### config.mk
export PLATFORM = asap7
export DESIGN_NAME = lcd_pixel_feeder
export DESIGN_NICKNAME = d
export VERILOG_FILES = /design/src/rtl/lcd_pkg.sv /design/src/rtl/lcd_pixel_fifo.sv /design/src/rtl/lcd_pixel_feeder.sv
export SDC_FILE = /design/constraint.sdc
export NUM_CORES = 1
export LEC_CHECK = 0
export BUFFER_PORTS_ARGS = -buffer_cell BUFx2_ASAP7_75t_R
export CAP_MARGIN = 20
export CORE_MARGIN = 1
export CORE_UTILIZATION = 45
export CORNER = BC
export CTS_CLUSTER_SIZE = 24
export DETAILED_ROUTE_END_ITERATION = 10
export PLACE_DENSITY = 0.74
export SLEW_MARGIN = 0
export SYNTH_ARGS = -nofsm -noshare
export SYNTH_HDL_FRONTEND = slang
export SYNTH_SLANG_ARGS = --single-unit
export TNS_END_PERCENT = 10
### constraint.sdc
# times in ps, capacitances in fF
create_clock -name clk -period 355 [get_ports clk]
set_input_delay 17.75 -clock clk [delete_from_list [all_inputs] [get_ports clk]]
set_output_delay 17.75 -clock clk [all_outputs]
set_load 0.5 [all_outputs]
### src/rtl/lcd_pkg.sv
// Constants and types shared by the LCD pixel feeder and the panel timing generator.
package lcd_pkg;

    localparam int ACTIVE_HOR    = 480;
    localparam int ACTIVE_VER    = 272;
    localparam int PIX_PER_FRAME = ACTIVE_HOR * ACTIVE_VER;
    localparam int PIX_W         = 22;

    typedef enum logic [1:0] {
        RESYNC     = 2'd0,
        WAIT_FRAME = 2'd1,
        STREAM     = 2'd2
    } feed_state_e;

endpackage

### src/rtl/lcd_pixel_fifo.sv
// Show-ahead FIFO: the oldest entry is always visible on head while not empty.
module lcd_pixel_fifo #(
    parameter int DEPTH = 16,
    parameter int WIDTH = 23
) (
    input  logic             clk,
    input  logic             rst,
    input  logic             push,
    input  logic [WIDTH-1:0] din,
    input  logic             pop,
    output logic             full,
    output logic             empty,
    output logic [WIDTH-1:0] head
);

    localparam int AW = $clog2(DEPTH);

    logic [WIDTH-1:0] mem [DEPTH];
    logic [AW-1:0]    wr_ptr;
    logic [AW-1:0]    rd_ptr;
    logic [AW:0]      count;
    logic             do_push;
    logic             do_pop;

    assign full    = (count == (AW+1)'(DEPTH));
    assign empty   = (count == '0);
    assign head    = mem[rd_ptr];
    assign do_push = push && !full;
    assign do_pop  = pop && !empty;

    always_ff @(posedge clk) begin
        if (do_push) begin
            mem[wr_ptr] <= din;
        end
    end

    // Pointers are AW bits wide, so they wrap modulo DEPTH on their own.
    always_ff @(posedge clk or posedge rst) begin
        if (rst) begin
            wr_ptr <= '0;
            rd_ptr <= '0;
            count  <= '0;
        end else begin
            if (do_push) begin
                wr_ptr <= wr_ptr + 1'b1;
            end
            if (do_pop) begin
                rd_ptr <= rd_ptr + 1'b1;
            end
            case ({do_push, do_pop})
                2'b10:   count <= count + 1'b1;
                2'b01:   count <= count - 1'b1;
                default: count <= count;
            endcase
        end
    end

endmodule

### src/rtl/lcd_pixel_feeder.sv
// Buffers an RGB pixel stream and feeds one pixel per DE slot, locking stream frames
// to panel frames; DE/syncs/pixel leave through one register stage together.
//
// state      | meaning
// RESYNC     | drop non-SOF heads until a frame start sits at the FIFO head
// WAIT_FRAME | SOF held at head; arm on vsync low, start on first DE after that
// STREAM     | pop one pixel per DE slot, fill colour when starved
module lcd_pixel_feeder #(
    parameter int               DEPTH      = 16,
    parameter int               PIX_W      = lcd_pkg::PIX_W,
    parameter logic [PIX_W-1:0] FILL_COLOR = '0,
    parameter int               H_ACTIVE   = lcd_pkg::ACTIVE_HOR,
    parameter int               V_ACTIVE   = lcd_pkg::ACTIVE_VER
) (
    input  logic             clk,
    input  logic             rst,
    input  logic             s_valid,
    output logic             s_ready,
    input  logic [PIX_W-1:0] s_data,
    input  logic             s_sof,
    input  logic             de_in,
    input  logic             hsync_in,
    input  logic             vsync_in,
    output logic             de_out,
    output logic             hsync_out,
    output logic             vsync_out,
    output logic [PIX_W-1:0] pix_out,
    output logic             underflow,
    output logic             sync_err,
    output logic [15:0]      underflow_cnt
);

    import lcd_pkg::*;

    localparam logic [1:0]  ST_RESYNC     = RESYNC;
    localparam logic [1:0]  ST_WAIT_FRAME = WAIT_FRAME;
    localparam logic [1:0]  ST_STREAM     = STREAM;
    localparam logic [16:0] LAST_PIX      = 17'(H_ACTIVE * V_ACTIVE - 1);

    logic [1:0]       state;
    logic [1:0]       state_nxt;
    logic             armed;
    logic             armed_nxt;
    logic [16:0]      pix_cnt;
    logic [16:0]      pix_cnt_nxt;
    logic             rdy_en;
    logic             fifo_push;
    logic             fifo_pop;
    logic             fifo_full;
    logic             fifo_empty;
    logic [PIX_W:0]   fifo_head;
    logic             head_sof;
    logic [PIX_W-1:0] head_pix;
    logic             stream_slot;
    logic [PIX_W-1:0] pix_nxt;
    logic             underflow_nxt;
    logic             sync_err_nxt;
    logic [15:0]      underflow_cnt_nxt;

    // rdy_en keeps s_ready low until the first edge after reset is released.
    assign s_ready   = rdy_en && !fifo_full;
    assign fifo_push = s_valid && s_ready;
    assign head_sof  = fifo_head[PIX_W];
    assign head_pix  = fifo_head[PIX_W-1:0];

    lcd_pixel_fifo #(
        .DEPTH (DEPTH),
        .WIDTH (PIX_W + 1)
    ) u_fifo (
        .clk   (clk),
        .rst   (rst),
        .push  (fifo_push),
        .din   ({s_sof, s_data}),
        .pop   (fifo_pop),
        .full  (fifo_full),
        .empty (fifo_empty),
        .head  (fifo_head)
    );

    always_comb begin
        state_nxt         = state;
        armed_nxt         = armed;
        pix_cnt_nxt       = pix_cnt;
        fifo_pop          = 1'b0;
        stream_slot       = 1'b0;
        pix_nxt           = FILL_COLOR;
        underflow_nxt     = 1'b0;
        sync_err_nxt      = 1'b0;
        underflow_cnt_nxt = underflow_cnt;

        case (state)
            ST_RESYNC: begin
                armed_nxt = 1'b0;
                if (!fifo_empty) begin
                    if (head_sof) begin
                        state_nxt = ST_WAIT_FRAME;
                    end else begin
                        fifo_pop = 1'b1;
                    end
                end
            end
            ST_WAIT_FRAME: begin
                if (!vsync_in) begin
                    armed_nxt = 1'b1;
                end
                if (de_in && armed) begin
                    state_nxt   = ST_STREAM;
                    stream_slot = 1'b1;
                end
            end
            ST_STREAM: begin
                stream_slot = de_in;
            end
            default: begin
                state_nxt = ST_RESYNC;
            end
        endcase

        // The entry slot from WAIT_FRAME shares this path, so pixel 0 pops there.
        if (stream_slot) begin
            if (!fifo_empty && head_sof && (pix_cnt != '0)) begin
                sync_err_nxt = 1'b1;
                state_nxt    = ST_WAIT_FRAME;
                armed_nxt    = 1'b0;
                pix_cnt_nxt  = '0;
            end else begin
                if (fifo_empty) begin
                    underflow_nxt = 1'b1;
                    if (underflow_cnt != 16'hFFFF) begin
                        underflow_cnt_nxt = underflow_cnt + 16'd1;
                    end
                end else begin
                    fifo_pop = 1'b1;
                    pix_nxt  = head_pix;
                end
                if (pix_cnt == LAST_PIX) begin
                    pix_cnt_nxt = '0;
                    state_nxt   = ST_RESYNC;
                end else begin
                    pix_cnt_nxt = pix_cnt + 17'd1;
                end
            end
        end
    end

    always_ff @(posedge clk or posedge rst) begin
        if (rst) begin
            state         <= ST_RESYNC;
            armed         <= 1'b0;
            pix_cnt       <= '0;
            rdy_en        <= 1'b0;
            de_out        <= 1'b0;
            hsync_out     <= 1'b1;
            vsync_out     <= 1'b1;
            pix_out       <= FILL_COLOR;
            underflow     <= 1'b0;
            sync_err      <= 1'b0;
            underflow_cnt <= '0;
        end else begin
            state         <= state_nxt;
            armed         <= armed_nxt;
            pix_cnt       <= pix_cnt_nxt;
            rdy_en        <= 1'b1;
            de_out        <= de_in;
            hsync_out     <= hsync_in;
            vsync_out     <= vsync_in;
            pix_out       <= pix_nxt;
            underflow     <= underflow_nxt;
            sync_err      <= sync_err_nxt;
            underflow_cnt <= underflow_cnt_nxt;
        end
    end

endmodule

[Word level (Yosys, flattened, before mapping)]
Memories as Yosys holds them, arrays and structs flattened.
Cells that the tools add are included.
Storage, ports and cells
  memory bits (writable): 368
  input port bits: 29
  word-level logic and storage cells: 75
  flip-flop bits (word level): 77
  memories: 1
Operators by class
  add/sub/neg operators: 6
  reduce and logical (&&, ||, !) cells: 14
  muxes and demuxes: 32
  bitwise operators: 1
  equal/unequal tests: 7
Memory list
  u_fifo.mem: words 16, bits a word 23, rd ports 1, clocked after Yosys merged registers in 0, wr ports 1, RTL line lcd_pixel_fifo.sv:18  | logic [WIDTH-1:0] mem [DEPTH];
Operators by type and width (count)
  two-way mux 22 bit: 3
  two-way mux 17 bit: 2
  adder 17 x 1 -> 17 bit (second input constant): 1
  == test 17 bit (second input constant): 1
  two-way mux 1 bit: 17
  nonzero test 17 bit: 1
  adder 16 x 1 -> 16 bit (second input constant): 1
  inequality test 16 bit (second input constant): 1
  two-way mux 2 bit: 6
  one-hot mux 5 bit (2 select lines): 1
  adder 4 x 1 -> 4 bit (second input constant): 2
  logical AND 1 bit: 7
  one-hot mux 2 bit (3 select lines): 1
  adder 5 x 1 -> 5 bit (second input constant): 1
  == test 5 bit (second input constant): 1
  zero test 5 bit: 1
  subtractor 5 x 1 -> 5 bit (second input constant): 1
  == test 2 x 1 -> 1 bit (second input constant): 2
  == test 2 bit (second input constant): 2
  one-hot mux 1 bit (2 select lines): 2
  AND reduction 4 bit: 1
  zero test 1 bit: 2
  zero test 2 bit: 1
  nonzero test 2 bit: 1
  inverter 1 bit: 1

[Depth between registers and ports, before layout]
Gate-level depths: netlist of the first run.
An unclocked memory read counts as a cell.
  depth after elaboration: 10
  mapped depth: 15
  depth with buffers taken out: 12

[Modules after synthesis]
A second synthesis of the first run with hierarchy kept.
Second synthesis, totals
  cell total of the unflattened synthesis: 2459
  area, all modules: 309.548 um^2
By module, submodules not included
  lcd_pixel_fifo: area each 266.347 um^2, cells an instance 2180, instances 1
  lcd_pixel_feeder: area each 43.201 um^2, cells an instance 279, instances 1

[Least setup slack after synthesis of the first run]
No wires, ideal clock.
  path type: reg-to-reg
  start: register u_fifo.rd_ptr[0]
  end: register u_fifo.count[4]
  arrival: 301.9 ps
  path slack: 38.2 ps
  setup time: 14.8 ps
  data required time: 340.2 ps
  cell stages (with the launch flop): 13
  cells stage by stage: DFFASRHQNx1 BUFx3 OA211x2 OR4x1 AO21x1 AND3x2 BUFx3 NOR2x1 FAx1 OR3x1 OA21x2 OAI22x1 AND3x1
On the way
  cells in the longest elaborated chain, start to end: 10
Ends and longest elaborated chain
  start: declaration: RTL line lcd_pixel_fifo.sv:20  | logic [AW-1:0] rd_ptr;
  start signal: assignment: RTL line lcd_pixel_fifo.sv:48  | rd_ptr <= rd_ptr + 1'b1;
  memory read (16 x 23 bit) *
  two-way mux 1 bit: RTL line lcd_pixel_feeder.sv:95  | if (head_sof) begin
  two-way mux 1 bit: RTL line lcd_pixel_feeder.sv:94  | if (!fifo_empty) begin
  two-way mux 1 bit: RTL line lcd_pixel_feeder.sv:91  | case (state)
  two-way mux 1 bit: RTL line lcd_pixel_feeder.sv:127  | if (fifo_empty) begin
  two-way mux 1 bit: RTL line lcd_pixel_feeder.sv:121  | if (!fifo_empty && head_sof && (pix_cnt != '0)) begin
  two-way mux 1 bit *: RTL line lcd_pixel_feeder.sv:120  | if (stream_slot) begin
  logical AND 1 bit *: RTL line lcd_pixel_fifo.sv:29  | assign do_pop = pop && !empty;
  == test 2 x 1 -> 1 bit / == test 2 bit (equally long branches): RTL line lcd_pixel_fifo.sv:50  | case ({do_push, do_pop})
  one-hot mux 5 bit (2 select lines) / nonzero test 2 bit (equally long branches)
  end signal: assignment: RTL line lcd_pixel_fifo.sv:51  | 2'b10: count <= count + 1'b1;
  end signal: assignment: RTL line lcd_pixel_fifo.sv:52  | 2'b01: count <= count - 1'b1;
  end signal: assignment: RTL line lcd_pixel_fifo.sv:53  | default: count <= count;
  end: declaration: RTL line lcd_pixel_fifo.sv:21  | logic [AW:0] count;
Mark *: on every way between the ends. The rest lies on a longest branch, timed or not.
A chain may end at the register's enable or synchronous reset.

[Final worst setup path of the first run]
Ends and elaborated chain as after synthesis.

==> out/results.ini, run 1 <==
[clock_network]
clkSinkCount=445
cts_inserted_buffers=24
htree_levels=1
ctsResizeCount=0
clock-root-buffer=BUFx8
clk_latency_ps=74
cts_setup_buffers=0
path_clk_slew_ps=15
cts_buffer_depth=3
cts_tree=built

[detailed_routing]
m4_length_um=530
drt-total-wl_um=6100
vias=20000
final_antenna_net_count=0
first_iter_violations=435
drt_first_pass_iters=4
viasPerCell=7.39
drc=0
route.m3.wl_um=2980
wl_m2_um=2500
wl_per_cell_um=2.25

[grt]
grt-ovfl-total=0
grt_first_pass_wirelength_um=9500
first_global_vias=18100
grtUsageTotal=0.0904
grt_max_degree=135

[timing]
drv_slew=0
clock_skew_ps=7.69
setup_viol_count_final=0
fmax_mhz=3010
max_slew_margin=0.280
tightest_slew_ps=230
rsz0062_at_grt=no
hold_violations=0
finalCritPeriodShare=0.936
finalSetupTns_ps=0
layout_min_cycle_time_ps=332

[floorplan]
start_util=0.455
die_x_um=28.1
die_area_um2=792
placementRows=96
num_io_pins=73
coreArea_um2=676
die_h_um=28.1

[synthesis]
synth.yosys.warnings=1
synth_area_leader_cell=DFFHQNx1
seq_area_frac_synth=0.444
yosysUniqueCellTypes=44
syn_avg_cell_area_um2=0.133
async_flop_share=0.173
synth_flop_cell=DFFHQNx1
synth_area_um2=307
syn_inst=2316
synthTopCellsByArea=DFFHQNx1, DFFASRHQNx1, AO21x1
synth_seq_cells=445
synth_top_area_share=0.349

[final_layout]
layout_common_cells=DFFHQNx1, AO21x1, OA21x2, NAND2x1, NOR2x1
finish.utilization=0.485
fillers=3258
diodes=0
drive_gt1_frac=0.353
seq_area_um2=136
final_common_cell=DFFHQNx1
nets=2477
synthToLayoutAreaGrowth_pct=6.62
multi_input_area_um2=146

[power]
pwr-share-clk=0.152
seqPwrFrac=0.414
netSwitchingFraction=0.321
share_comb_of_total_power=0.434
p_int_mw=6.56
ir_worst_vdd_v=0.0120
switching_power_mw=3.11
p_per_area_nw_per_um2=29500
p_leak_nw=201

[worst_setup_path]
r2r_slack_ps=23
path_class=register to register
crit_required_ps=412
cp-start-kind=register
arrival_ps=389
cp_max_fo=31
crit_path_end_kind=register

[status]
status=finished, final reports clean

[min_path]
min_path_type=input port to register

[placement]
io_buffer_count=72
place_congestion=0.557
post-dp-hpwl_um=3660

[flow_run]
drv_cap=0

==> through the flow <==
stage | power (mW) | cell area, um^2 | setup slack [ps] | hold slack [ps] | cells
6_report | 9.67 | 328 | 22.7 | 2.88 | 2706
5_1_grt | 9.95 | 328 | 14.5 | 1.79 | 2706
4_1_cts | 9.66 | 328 | 29.2 | 0.0212 | 2704
3_5_place_dp | 8.16 | 310 | 34.0 | 18.9 | 2557
3_3_place_gp | 8.12 | 310 | 38.3 | 18.9 | 2557
2_1_floorplan | 7.81 | 311 | 38.2 | 7.78 | 2393
==> cell type report <==
| type | instances | share of cell area |
|---|---|---|
| timing repair buffer | 219 | 0.0538 |
| clock inverter | 6 | 0.00169 |
| tie | 78 | 0.0104 |
| multi-input combinational | 1525 | 0.445 |
| clock buffer | 38 | 0.0301 |
| tap | 241 | 0.0214 |
| sequential | 445 | 0.417 |
| inverter | 154 | 0.0208 |
==> power by group through the flow <==
stage | Combinational, mW | Clock [mW] | Sequential (mW)
2_1_floorplan | 3.88 | 0 | 3.94
3_3_place_gp | 4.07 | 0 | 4.05
3_5_place_dp | 4.11 | 0 | 4.06
4_1_cts | 4.18 | 1.48 | 4.00
5_1_grt | 4.39 | 1.53 | 4.04
6_report | 4.20 | 1.47 | 4.00
==> timing repair <==
item | 4_1_cts | 5_1_grt
endpoints found under the hold margin | 425 | 3
hold buffers | 103 | 2
setup endpoints to repair | 0 | 0
==> critical path, stage by stage (launching register included) <==
cell	delay (ps)
DFFASRHQNx1	61
BUFx6f	29
AND2x2	20
AO21x1	18
OAI22x1	16
OR4x1	18
AND3x2	23
NOR2x1	12
FAx1	35
OR3x1	23
OR3x1	14
INVx1	8
OAI22x1	11
AND3x1	20
==> routing by layer <==
layer	vias to the layer above	part of all wire	GRT usage
M1	7829	-	-
M2	11100	0.41	0.227
M3	972	0.49	0.186
M4	78	0.087	0.0146
M5	0	0.014	0.0113
M6	0	0	0
M7	-	0	0
==> cells by family (layout without fill, tap and decap cells) <==
family | count (synthesis) | count (layout) | synth area share
xor gates and xnor gates | 28 | 28 | 0.0147
buffers and inverters | 345 | 417 | 0.0811
other | 1 | 78 | 0.000142
adders and majority gates | 1 | 1 | 0.000664
and+or+nand+nor | 772 | 772 | 0.224
DFF | 445 | 445 | 0.444
AOI/OAI and AO/OA | 724 | 724 | 0.235
==> synthesized netlist by cell type, drive strengths merged, types with 2 or more instances <==
cell type and instances:
DFFHQN 368, AO21 342, OA21 244, NAND2 237
NOR2 214, BUF 191, INV 154, AND2 142
OA211 96, DFFASRHQN 77, OR3 64, AND3 39
OR2 32, OAI21 31, OR4 22, XNOR2 22
OR5 10, AND4 8, OAI22 6, XOR2 6
AND5 2, OA31 2
==> final timing paths <==
| check | from | endpoint | depth (start not counted) |
|---|---|---|---|
| max | u_fifo.rd_ptr[0] | u_fifo.count[4] | 13 |
| min | s_data[10] | u_fifo.mem[1][10] | 4 |
| max in group asynchronous | rst | pix_out[8] | 5 |
| max reg2reg | u_fifo.rd_ptr[0] | u_fifo.count[4] | 13 |
| min in group asynchronous | rst | underflow_cnt[13] | 4 |
| min reg2reg | underflow_cnt[15] | underflow_cnt[15] | 1 |
==> state kept, by name, summed over array words and instances, names as in the netlist <==
| register | count |
|---|---|
| state | 2 |
| hsync_out | 1 |
| u_fifo.mem | 368 |
| underflow | 1 |
| rdy_en | 1 |
| pix_cnt | 17 |
| pix_out | 22 |
| u_fifo.rd_ptr | 4 |
| underflow_cnt | 16 |
| sync_err | 1 |
| de_out | 1 |
| u_fifo.count | 5 |
| vsync_out | 1 |
| u_fifo.wr_ptr | 4 |
| armed | 1 |
Note: power is estimated with default switching activity, not from simulation.
==> inputs of run 2 (changes only) <==
- ABC_AREA: unset -> 1
- PLACE_DENSITY: 0.74 -> 0.62
==> run 2 against run 1 <==
Clock power increased by 7%. Total power increased by 3.8%. Flip-flop and latch count unchanged. Final area increased by 0.65%. Cell count decreased by 0.67%. Utilization increased by 1.3 points. Worst hold slack got worse by 1.4 ps. Register-to-register slack about the same. Sequential share of layout area decreased by 0.27 points. Count of clock-buffer cells in the layout increased by 1. Critical endpoint unchanged.
==> out/results.ini, run 2 <==
[status]
status=finished, final reports clean

[floorplan]
die_x_um=27.9
start_util=0.454
num_io_pins=73
coreArea_um2=662
die_h_um=27.9
placementRows=95
die_area_um2=776

[worst_setup_path]
cp_num_buf_inv=3
arrival_ps=390
cpPeakStageDelay_ps=48
slowest_stage=DFFASRHQNx1
crit_required_ps=414
r2r_slack_ps=24
cp_max_fo=41
crit_path_end_kind=register
crit_family=compound AO/OA/AOI/OAI gates
path_class=register to register
worst_path_most_repeated_cell=AOI21x1
cp-start-kind=register
crit_chain=BUFx6f > NOR2x1 > OAI21x1 > AOI21x1 > OAI21x1 > AOI21x1 > AOI21x1 > OAI21x1 > NOR2x2 > FAx1 > INVx1 > AOI21x1 > INVx1 > AOI21x1 > NOR2x1

[detailed_routing]
final_antenna_net_count=0
vias=20400
drt_first_pass_iters=6
drc=0
viasPerCell=7.59
wl_per_cell_um=2.57
first_iter_violations=375
drt-total-wl_um=6910

[timing]
clock_skew_ps=8.79
finalCritPeriodShare=0.933
tightest_slew_ps=199
max_slew_margin=0.379
finalSetupTns_ps=0
layout_min_cycle_time_ps=331
rsz0062_at_grt=no
drv_slew=0
setup_viol_count_final=0
fmax_mhz=3020
final.setup.worst_slack_ps=23.6
hold_violations=0

[min_path]
min_path_type=input port to register

[synthesis]
synth_seq_cells=445
seq_area_frac_synth=0.454
synthTopCellsByArea=DFFHQNx1, OA21x2, DFFASRHQNx1
synth_common_cells=DFFHQNx1, OA21x2, NAND2x1
yosysUniqueCellTypes=44
synth_top_area_share=0.357
synth_area_leader_cell=DFFHQNx1
yosysMostFrequentCell=DFFHQNx1
async_flop_share=0.173
synth.yosys.warnings=1
syn_inst=2241
syn_avg_cell_area_um2=0.134
synth_flop_cell=DFFHQNx1
synth_area_um2=301

[placement]
io_buffer_count=72
place_congestion=0.555
dp.cells=2521
post-dp-hpwl_um=4160
dpl_worst_slack_ps=17.9
placed_cell_area_um2=309

[power]
share_comb_of_total_power=0.447
ir_worst_vdd_v=0.0101
seqPwrFrac=0.396
p_leak_nw=193
switching_power_mw=3.41
p_int_mw=6.63
p_per_area_nw_per_um2=30400
pwr-share-clk=0.156
netSwitchingFraction=0.339
p_total_mw=10.0

[clock_network]
clkSinkCount=445
ctsResizeCount=0
htree_levels=1
cts_buffer_depth=3
clk_latency_ps=76
cts_tree=built
path_clk_slew_ps=19
cts_inserted_buffers=25
clock-root-buffer=BUFx8

[final_layout]
largest_reg_flops=368
synthToLayoutAreaGrowth_pct=9.66
diodes=0
fin_cells=2688
final_common_cell=DFFHQNx1
regMostFlops=u_fifo.mem
fillers=3392
seq_area_um2=136
multi_input_area_um2=141
drive_gt1_frac=0.315
nets=2462
layout_common_cells=DFFHQNx1, OA21x2, NAND2x1, AO21x1, INVx1
top_regs=u_fifo.mem x368, pix_out x22, pix_cnt x17
final_area_um2=330

[grt]
grtUsageTotal=0.106
first_global_vias=18500
grt-ovfl-total=0
grt_max_degree=68
grt_first_pass_wirelength_um=10400

[flow_run]
drv_cap=0

-- run 2: worst register-to-register path, stage by stage, from the launching register on --
cell         delay (ps)
DFFASRHQNx1          48
BUFx6f               31
NOR2x1               31
OAI21x1              15
AOI21x1              11
OAI21x1              17
AOI21x1              15
AOI21x1              14
OAI21x1              17
NOR2x2               23
FAx1                 30
INVx1                22
AOI21x1              14
INVx1                11
AOI21x1               9
NOR2x1                8
-- run 2: per-layer routing --
layer	track usage	vias to the layer above	wire, um
M3	0.224	949	3430
M1	-	7692	-
M2	0.264	11700	2860
M4	0.0153	78	523
M7	0	-	0
M5	0.0110	0	100
M6	0	0	0
-- run 2: path summary, 6_finish.rpt --
| check | from | endpoint | depth (start not counted) |
|---|---|---|---|
| max in group asynchronous | rst | pix_out[3] | 6 |
| min in group asynchronous | rst | pix_cnt[10] | 5 |
| max | u_fifo.rd_ptr[0] | u_fifo.count[4] | 15 |
| min reg2reg | pix_cnt[1] | pix_cnt[1] | 1 |
| max reg2reg | u_fifo.rd_ptr[0] | u_fifo.count[4] | 15 |
| min | s_data[20] | u_fifo.mem[13][20] | 4 |
-- run 2: power groups by stage --
stage                     logic, mW  registers, mW  clock network [mW]
after floorplan                3.98           3.96                   0
after global placement         4.35           4.05                   0
after detailed placement       4.38           4.05                   0
after CTS                      4.47           3.99                1.58
after global routing           4.68           4.03                1.63
final                          4.49           3.98                1.57
-- run 2: kinds of logic after synthesis --
family,share of synthesized area
XOR/XNOR,0.0140
other,0.000145
adder cells (fa/ha/maj),0.000679
AO/OA/AOI/OAI,0.275
flip-flops,0.454
AND/OR/NAND/NOR,0.177
buffers and inverters,0.0789
-- run 2: cell type report --
type,count,share of cell area
multi-input combinational,1402,0.426
sequential,445,0.414
timing repair buffer,256,0.0634
clock buffer,39,0.0327
inverter,224,0.0304
tap,238,0.0210
tie,78,0.0103
clock inverter,6,0.00225
-- run 2: through the flow --
step | utilization | hold WS (ps)
2_1_floorplan | - | 7.78
3_3_place_gp | 0.467 | 18.9
3_5_place_dp | 0.467 | 18.9
4_1_cts | 0.498 | 0.0193
5_1_grt | 0.498 | 0.341
6_report | 0.498 | 1.53
-- run 2: timing repair --
action	4_1_cts	5_1_grt
hold buffers	121	0
setup endpoints to repair	0	1
hold endpoints to repair	344	0
setup buffers	0	1
==> inputs of run 3 (changes only) <==
- CTS_BUF_LIST: unset -> BUFx4_ASAP7_75t_R
- CTS_CLUSTER_DIAMETER: unset -> 25
==> run 3 against run 2 <==
Via count rose by 0.61%. Worst hold slack improved by 5.0 ps. Clock skew fell by 0.78 ps. Worst setup slack got worse by 3.1 ps. Largest cell class unchanged.
==> out/results.ini, run 3 (synthesis results as in run 2) <==
[status]
status=finished, final reports clean

[timing]
clock_skew_ps=8.01
tightest_slew_ps=229
setup_viol_count_final=0
finalSetupTns_ps=0
rsz0062_at_grt=no
max_slew_margin=0.284
hold_violations=0
layout_min_cycle_time_ps=334
finalCritPeriodShare=0.942
drv_slew=0
fmax_mhz=2990

[detailed_routing]
vias=20500
drc=0
wl_m2_um=2800
drt-total-wl_um=6860
viasPerCell=7.59
drt_first_pass_iters=4
first_iter_violations=448
wl_per_cell_um=2.54
route.m3.wl_um=3420
final_antenna_net_count=0
m4_length_um=549

[final_layout]
regMostFlops=u_fifo.mem
final_common_cell=DFFHQNx1
fin_cells=2703
synthToLayoutAreaGrowth_pct=7.73
fillers=3448
drive_gt1_frac=0.320
layout_common_cells=DFFHQNx1, OA21x2, NAND2x1, AO21x1, INVx1
top_regs=u_fifo.mem x368, pix_out x22, pix_cnt x17
diodes=0
final_area_um2=324
largest_reg_flops=368
finish.utilization=0.489
nets=2480

[grt]
first_global_vias=18600
grtUsageTotal=0.106
grt_max_degree=68
grt_first_pass_wirelength_um=10400
grt-ovfl-total=0

[placement]
io_buffer_count=72
post-dp-hpwl_um=4160
placed_cell_area_um2=309
place_congestion=0.555
dp.cells=2521

[clock_network]
cts_inserted_buffers=22
clkSinkCount=445
clk_latency_ps=81
htree_levels=1
cts_buffer_depth=3
path_clk_slew_ps=35
cts_tree=built
clock-root-buffer=BUFx4

[worst_setup_path]
worst_path_most_repeated_cell=AOI21x1
crit_chain=BUFx6f > NOR2x1 > OAI21x1 > AOI21x1 > OAI21x1 > AOI21x1 > AOI21x1 > OAI21x1 > NOR2x2 > FAx1 > INVx1 > AOI21x1 > INVx1 > AOI21x1 > NOR2x1
arrival_ps=402
cp-start-kind=register
crit_required_ps=422
cpPeakStageDelay_ps=53
cp_max_fo=41
cp_num_buf_inv=3
slowest_stage=DFFASRHQNx1
path_class=register to register
crit_family=compound AO/OA/AOI/OAI gates
crit_path_end_kind=register

[flow_run]
drv_cap=0

[min_path]
min_path_type=input port to register

[power]
ir_worst_vdd_v=0.00970
p_leak_nw=186
p_per_area_nw_per_um2=28700
p_total_mw=9.31

[floorplan]
placementRows=95
die_h_um=27.9
num_io_pins=73
start_util=0.454
die_area_um2=776
die_x_um=27.9
coreArea_um2=662

## run 3: repair_timing
action	CTS	global route
setup buffers	0	1
hold buffers	140	2
endpoints found under the setup margin	0	1
endpoints found under the hold margin	424	3
resized for setup	0	0
## run 3: cell type report
cell class / instances / area [um^2] / share of cell area
multi-input combinational: 1402 / 141 / 0.434
sequential: 445 / 136 / 0.421
timing repair buffer: 277 / 22.5 / 0.0693
inverter: 224 / 10.0 / 0.0310
tap: 238 / 6.94 / 0.0214
clock buffer: 38 / 3.88 / 0.0120
tie: 78 / 3.41 / 0.0105
clock inverter: 1 / 0.321 / 0.000990
## run 3: worst paths after layout
check                                  from                end  slack, ps  depth (start not counted)
min in group asynchronous               rst          vsync_out         10                          8
max in group asynchronous               rst         pix_out[8]        260                          9
setup / recovery           u_fifo.rd_ptr[0]    u_fifo.count[4]         21                         15
setup reg to reg           u_fifo.rd_ptr[0]    u_fifo.count[4]         21                         15
hold / removal                    s_data[0]  u_fifo.mem[12][0]          7                          5
hold reg to reg                  pix_cnt[1]         pix_cnt[1]         41                          1
## run 3: where the power goes
group / internal (mW) / switching, mW / leakage (nW) / total [mW]
sequential: 3.38 / 0.583 / 61.4 / 3.97
combinational: 2.38 / 2.13 / 122 / 4.51
clock: 0.261 / 0.577 / 3.03 / 0.839
## run 3: layer usage
metal  part of all wire  global-route usage
M2                 0.41               0.259
M6                    0                   0
M4                0.080              0.0173
M3                 0.50               0.225
M5                0.013             0.00997
M7                    0                   0
## run 3: per-stage QoR
stage | hold WS [ps] | worst slack [ps]
6_report | 6.51 | 20.6
4_1_cts | 0.904 | 12.2
3_5_place_dp | 18.9 | 17.9
3_3_place_gp | 18.9 | 21.3
2_1_floorplan | 7.78 | 56.2
5_1_grt | 0.780 | 9.00
## run 3: tightest hold or removal path: cells and delay by family
family | cells | cell delay (ps)
buffers and inverters | 4 | 62
AOI/OAI and AO/OA | 1 | 21
